==> config.mk <==
export PLATFORM = asap7
export DESIGN_NAME = pack_pbits
export DESIGN_NICKNAME = d
export VERILOG_FILES = /design/src/rtl/pack_pbits.sv
export SDC_FILE = /design/constraint.sdc
export NUM_CORES = 2
export LEC_CHECK = 0
export BUFFER_PORTS_ARGS = -buffer_cell BUFx2_ASAP7_75t_R
export CORE_MARGIN = 0.5
export CORE_UTILIZATION = 40
export CORNER = BC
export DETAILED_ROUTE_END_ITERATION = 16
export PLACE_DENSITY = 0.62
export SYNTH_ARGS = -nofsm -noshare
export SYNTH_HDL_FRONTEND = slang
export SYNTH_SLANG_ARGS = --single-unit
==> constraint.sdc <==
# times in ps, capacitances in fF
create_clock -name clk -period 230 [get_ports clk]
set_input_delay 23 -clock clk [delete_from_list [all_inputs] [get_ports clk]]
set_output_delay 23 -clock clk [all_outputs]
set_load 1 [all_outputs]
==> src/rtl/pack_pbits.sv <==
// Transmit-side framer: snapshots the p-bit state vector on request and streams it
// out as FRAME_COUNT AXI-Stream beats, lowest slice first, with tlast on the final beat.
module pack_pbits #(
    parameter int DATA_WIDTH      = 256,
    parameter int TOTAL_NUM_PBITS = 1024
) (
    input  logic                       clk,
    input  logic                       rst_n,
    input  logic [TOTAL_NUM_PBITS-1:0] pbits,
    input  logic                       send_req,
    output logic [DATA_WIDTH-1:0]      s_axis_tx_tdata,
    output logic                       s_axis_tx_tvalid,
    input  logic                       s_axis_tx_tready,
    output logic                       s_axis_tx_tlast,
    output logic                       busy,
    output logic                       frame_done,
    output logic [31:0]                frames_sent
);

    localparam int FRAME_COUNT = TOTAL_NUM_PBITS / DATA_WIDTH;
    localparam int IDX_W       = (FRAME_COUNT > 1) ? $clog2(FRAME_COUNT) : 1;
    localparam logic [IDX_W-1:0] LAST_IDX = IDX_W'(FRAME_COUNT - 1);

    generate
        if ((TOTAL_NUM_PBITS % DATA_WIDTH) != 0 || FRAME_COUNT < 1) begin : g_bad_params
            $error("pack_pbits: TOTAL_NUM_PBITS must be a non-zero multiple of DATA_WIDTH");
        end
    endgenerate

    typedef enum logic {
        IDLE = 1'b0,
        SEND = 1'b1
    } state_e;

    state_e                                 state_q, state_d;
    logic [FRAME_COUNT-1:0][DATA_WIDTH-1:0] snap_q, snap_d;
    logic [IDX_W-1:0]                       idx_q, idx_d;
    logic                                   pending_q, pending_d;
    logic [DATA_WIDTH-1:0]                  tdata_q, tdata_d;
    logic                                   tvalid_q, tvalid_d;
    logic                                   tlast_q, tlast_d;
    logic                                   busy_q, busy_d;
    logic                                   frame_done_q, frame_done_d;
    logic [31:0]                            frames_sent_q, frames_sent_d;
    logic                                   xfer;
    logic                                   capture;

    assign xfer = tvalid_q && s_axis_tx_tready;

    always_comb begin
        // NOTE: every _d gets a default before any branch so no path leaves it unassigned (no latch).
        state_d       = state_q;
        snap_d        = snap_q;
        idx_d         = idx_q;
        pending_d     = pending_q;
        tdata_d       = tdata_q;
        tvalid_d      = tvalid_q;
        tlast_d       = tlast_q;
        frame_done_d  = 1'b0;
        frames_sent_d = frames_sent_q;
        capture       = 1'b0;

        case (state_q)
            IDLE: begin
                if (send_req) begin
                    capture = 1'b1;
                end
            end
            SEND: begin
                if (xfer && tlast_q) begin
                    frame_done_d  = 1'b1;
                    frames_sent_d = frames_sent_q + 32'd1;
                    // A request on this very edge counts as pending and chains the next frame.
                    if (pending_q || send_req) begin
                        capture   = 1'b1;
                        pending_d = 1'b0;
                    end else begin
                        state_d  = IDLE;
                        tvalid_d = 1'b0;
                        tlast_d  = 1'b0;
                    end
                end else begin
                    if (send_req) begin
                        pending_d = 1'b1;
                    end
                    if (xfer) begin
                        idx_d   = idx_q + IDX_W'(1);
                        tdata_d = snap_q[idx_d];
                        tlast_d = (idx_d == LAST_IDX);
                    end
                end
            end
            default: state_d = IDLE;
        endcase

        // Beat 0 comes straight from pbits since the snapshot is written on the same edge.
        if (capture) begin
            snap_d   = pbits;
            idx_d    = '0;
            tdata_d  = pbits[DATA_WIDTH-1:0];
            tvalid_d = 1'b1;
            tlast_d  = (FRAME_COUNT == 1);
            state_d  = SEND;
        end

        busy_d = (state_d == SEND) || pending_d;
    end

    // NOTE: state uses non-blocking assignments so every flop samples pre-edge values.
    always_ff @(posedge clk or negedge rst_n) begin
        if (!rst_n) begin
            state_q       <= IDLE;
            idx_q         <= '0;
            pending_q     <= 1'b0;
            tdata_q       <= '0;
            tvalid_q      <= 1'b0;
            tlast_q       <= 1'b0;
            busy_q        <= 1'b0;
            frame_done_q  <= 1'b0;
            frames_sent_q <= '0;
        end else begin
            state_q       <= state_d;
            idx_q         <= idx_d;
            pending_q     <= pending_d;
            tdata_q       <= tdata_d;
            tvalid_q      <= tvalid_d;
            tlast_q       <= tlast_d;
            busy_q        <= busy_d;
            frame_done_q  <= frame_done_d;
            frames_sent_q <= frames_sent_d;
        end
    end

    // NOTE: the wide snapshot is a data store with no reset; it is always rewritten before use.
    always_ff @(posedge clk) begin
        snap_q <= snap_d;
    end

    assign s_axis_tx_tdata  = tdata_q;
    assign s_axis_tx_tvalid = tvalid_q;
    assign s_axis_tx_tlast  = tlast_q;
    assign busy             = busy_q;
    assign frame_done       = frame_done_q;
    assign frames_sent      = frames_sent_q;

endmodule
==> impl_metrics.env <==
export IMPL_status="finished, violations left"
export IMPL_violations="negative hold slack, negative setup slack"
export IMPL_vias_per_cell=7.54
export IMPL_antenna_left=0
export IMPL_hold_viol_final=41
export IMPL_leakage_nw=1040
export IMPL_layoutNonFillerInstCount=13400
export IMPL_layout_drive_gt1_share=0.531
export IMPL_syn_inst=7318
export IMPL_synth_area_leader_cell="DFFHQNx1"
export IMPL_drtIter0Drc=2435
export IMPL_wl_mm=37.5
export IMPL_synth_common_cells="INVx1, DFFHQNx1, AND3x1"
export IMPL_fin_crit_ps=248
export IMPL_slew_headroom=0.414
export IMPL_hpwl_mm=23.0
export IMPL_irDropWorstVdd_uv=11500
export IMPL_area_growth_pct=48.4
export IMPL_m2_length_mm=11.4
export IMPL_clk_latency_ps=82
export IMPL_setup_ws_ps=-18.2
export IMPL_cts_sinks=1320
export IMPL_drv_cap=0
export IMPL_synth_simple_area_share=0.121
export IMPL_drc=0
export IMPL_reg2reg_from="s_axis_tx_tvalid"
export IMPL_h_tree_depth=3
export IMPL_detail_route_wl_per_cell_um=2.80
export IMPL_hp_class="in -> reg"
export IMPL_crit_path_start_kind="flop"
export IMPL_dpl_cell_count=9141
export IMPL_n_antenna_cell=0
export IMPL_initial_utilization=0.403
export IMPL_crit_chain="NOR2x1 -> AO21x2 -> BUFx6f -> BUFx6f -> BUFx24 -> BUFx6f -> AOI22x1"
export IMPL_synthDistinctLibCells=34
export IMPL_crit_path_frequent_cell="BUFx6f"
export IMPL_vias=101000
export IMPL_wl_m4_mm=5.46
export IMPL_core_area_um2=2450
export IMPL_grt_pass1_wl_mm=45.3
export IMPL_syn_area_um2=986
export IMPL_worstPathArrival_ps=313
export IMPL_avgSynthCellArea_um2=0.135
export IMPL_drtPass1Iterations=5
export IMPL_grt_max_degree=55
export IMPL_synth_adder_area_share=0
export IMPL_synth_seq_area_share=0.417
export IMPL_cts_tree="built"
export IMPL_path_buf_inv=4
export IMPL_yosys_warnings=1
export IMPL_grt_pass1_vias=77700
export IMPL_nets=13900
export IMPL_die_x_um=50.7
export IMPL_clockBufferDepth=3
export IMPL_cp_end_kind="flop"
export IMPL_slew_viol_final=0
export IMPL_setup_viol=301
export IMPL_grtUsageTotal=0.142
export IMPL_fmax_ghz=4.03
export IMPL_clockRootBuffer="BUFx16f"
export IMPL_p_total_mw=19.2
export IMPL_path_depth=7
export IMPL_synth_compound_area_frac=0.342
export IMPL_tightest_slew_ps=187
export IMPL_register_area_um2=411
export IMPL_gp_congestion=0.616
export IMPL_crit_family="buffers and inverters"
export IMPL_crit_fanout=44
export IMPL_crit_start="s_axis_tx_tvalid"
export IMPL_critPathCapture="snap_q[106]"
export IMPL_fin_crit_sh=1.08
export IMPL_synthFlopType="DFFHQNx1"
export IMPL_crit_path_max_incr_delay_ps=49
export IMPL_ys_seq_elements=1320
export IMPL_path_clk_slew_ps=15
export IMPL_critPathRequiredTime_ps=295
export IMPL_die_area_um2=2570
export IMPL_synth_comb_area_leader="compound AO/OA/AOI/OAI gates"
export IMPL_cp_slowest_cell="DFFASRHQNx1"
export IMPL_fin_worst_skew_ps=12.1
export IMPL_synth_xor_area_frac=0.00492
export IMPL_rows=183
export IMPL_yosys_top_cells_area="DFFHQNx1, DFFASRHQNx1, AND3x1, AO21x1, AO211x2"
export IMPL_fin_hold_ws_ps=-7.89
export IMPL_rsz0062_at_grt="yes"
export IMPL_io_pins=1320
export IMPL_num_fill_cells=10000
export IMPL_multi_input_area_um2=462
export IMPL_reg2regPathDepth=7
export IMPL_synth_top_area_frac=0.303
export IMPL_cellPowerDensity_nw_per_um2=13100
export IMPL_criticalPathCategory="reg -> reg"
export IMPL_die_h_um=50.7
export IMPL_portBuffers=1319
export IMPL_async_flop_share=0.224
export IMPL_synth_most_common_cell="INVx1"
export IMPL_cts_buffers=73
export IMPL_wl_m3_mm=18.5
export IMPL_ff2ff_setup_slack_ps=-18
export IMPL_grt_overflow=0
export IMPL_r2r_end="snap_q[106]"
logic make-up after synthesis:
family                    count (synthesis)
DFF                                    1320
other                                     1
AOI/OAI and AO/OA                      2571
buffers and inverters                  2039
xor gates and xnor gates                 30
and+or+nand+nor                        1357
where the power goes:
group,leakage [nW],internal [mW],switching (mW)
clock network,41.3,4.99,3.44
logic,799,1.50,0.907
registers,197,8.34,0.0124
how the worst min path moves through the flow:
stage,slack (ps),from,cells past startpoint,end
3_5_place_dp,31,rst_n,1,s_axis_tx_tdata[47]
4_1_cts,-51,pbits[696],3,snap_q[696]
3_3_place_gp,28,rst_n,1,s_axis_tx_tdata[47]
5_1_grt,-14,pbits[629],5,snap_q[629]
2_1_floorplan,6,rst_n,0,busy
6_report,-8,pbits[751],5,snap_q[751]
final cells by class:
class | instances | share of cell area
Clock inverter | 28 | 0.00286
Tap cell | 458 | 0.00913
Tie cell | 296 | 0.00885
Timing Repair Buffer | 5925 | 0.317
Clock buffer | 106 | 0.0257
Multi-Input combinational cell | 3958 | 0.316
Sequential cell | 1320 | 0.281
Inverter | 1322 | 0.0396
layout by cell type, fill, tap and decap left out, drive strengths merged, types with 30 or more instances in the layout:
| cell type | synthesis | final |
|---|---|---|
| NAND2 | 516 | 516 |
| TIEHI | 1 | 296 |
| AOI21 | 256 | 256 |
| AOI211 | 256 | 256 |
| DFFASRHQN | 296 | 296 |
| AND3 | 771 | 771 |
| INV | 1322 | 1345 |
| AO211 | 256 | 256 |
| OAI22 | 256 | 256 |
| DFFHQN | 1024 | 1024 |
| AOI22 | 256 | 256 |
| BUF | 717 | 6031 |
| XNOR2 | 30 | 30 |
| OA211 | 512 | 512 |
| AO21 | 769 | 769 |
sequential cells by signal, summed over array words and instances (netlist names):
register	count
frame_done	1
snap_q	1024
busy	1
s_axis_tx_tvalid	1
s_axis_tx_tlast	1
state_q	1
s_axis_tx_tdata	256
frames_sent	32
idx_q	2
pending_q	1
tightest hold or removal path, delay by kind of cell:
kind	cells	cell delay, ps
AO/OA/AOI/OAI	1	13
buffers and inverters	3	37
AND/OR/NAND/NOR	1	10
repair_timing:
action / 4_1_cts / 5_1_grt
resized for setup: 40 / 114
hold buffers: 1858 / 2236
cloned: 1 / 9
setup endpoints to repair: 193 / 994
setup buffers: 6 / 28
endpoints found under the hold margin: 1587 / 996
pin swaps: 4 / 99
per-stage QoR:
step	area, um2	setup TNS [ps]	setup slack [ps]	hold WS (ps)	utilization
finish	1460	-1052	-18.2	-7.89	0.597
global route	1460	-6973	-19.1	-14.4	0.597
CTS	1290	-6.26	-3.54	-51.5	0.527
detailed placement	1110	-11.4	-4.53	30.9	0.453
global placement	1110	-1.85	-1.85	27.8	0.453
floorplan	999	0	24.0	6.10	-
layer usage:
layer,global-route usage,up-vias,share of wire
M1,-,35800,-
M2,0.328,53100,0.30
M3,0.287,10200,0.49
M4,0.0439,1952,0.15
M5,0.0329,38,0.057
M6,0,14,0.00056
M7,0,-,0.00037
Note: power is estimated with default switching activity, not from simulation.
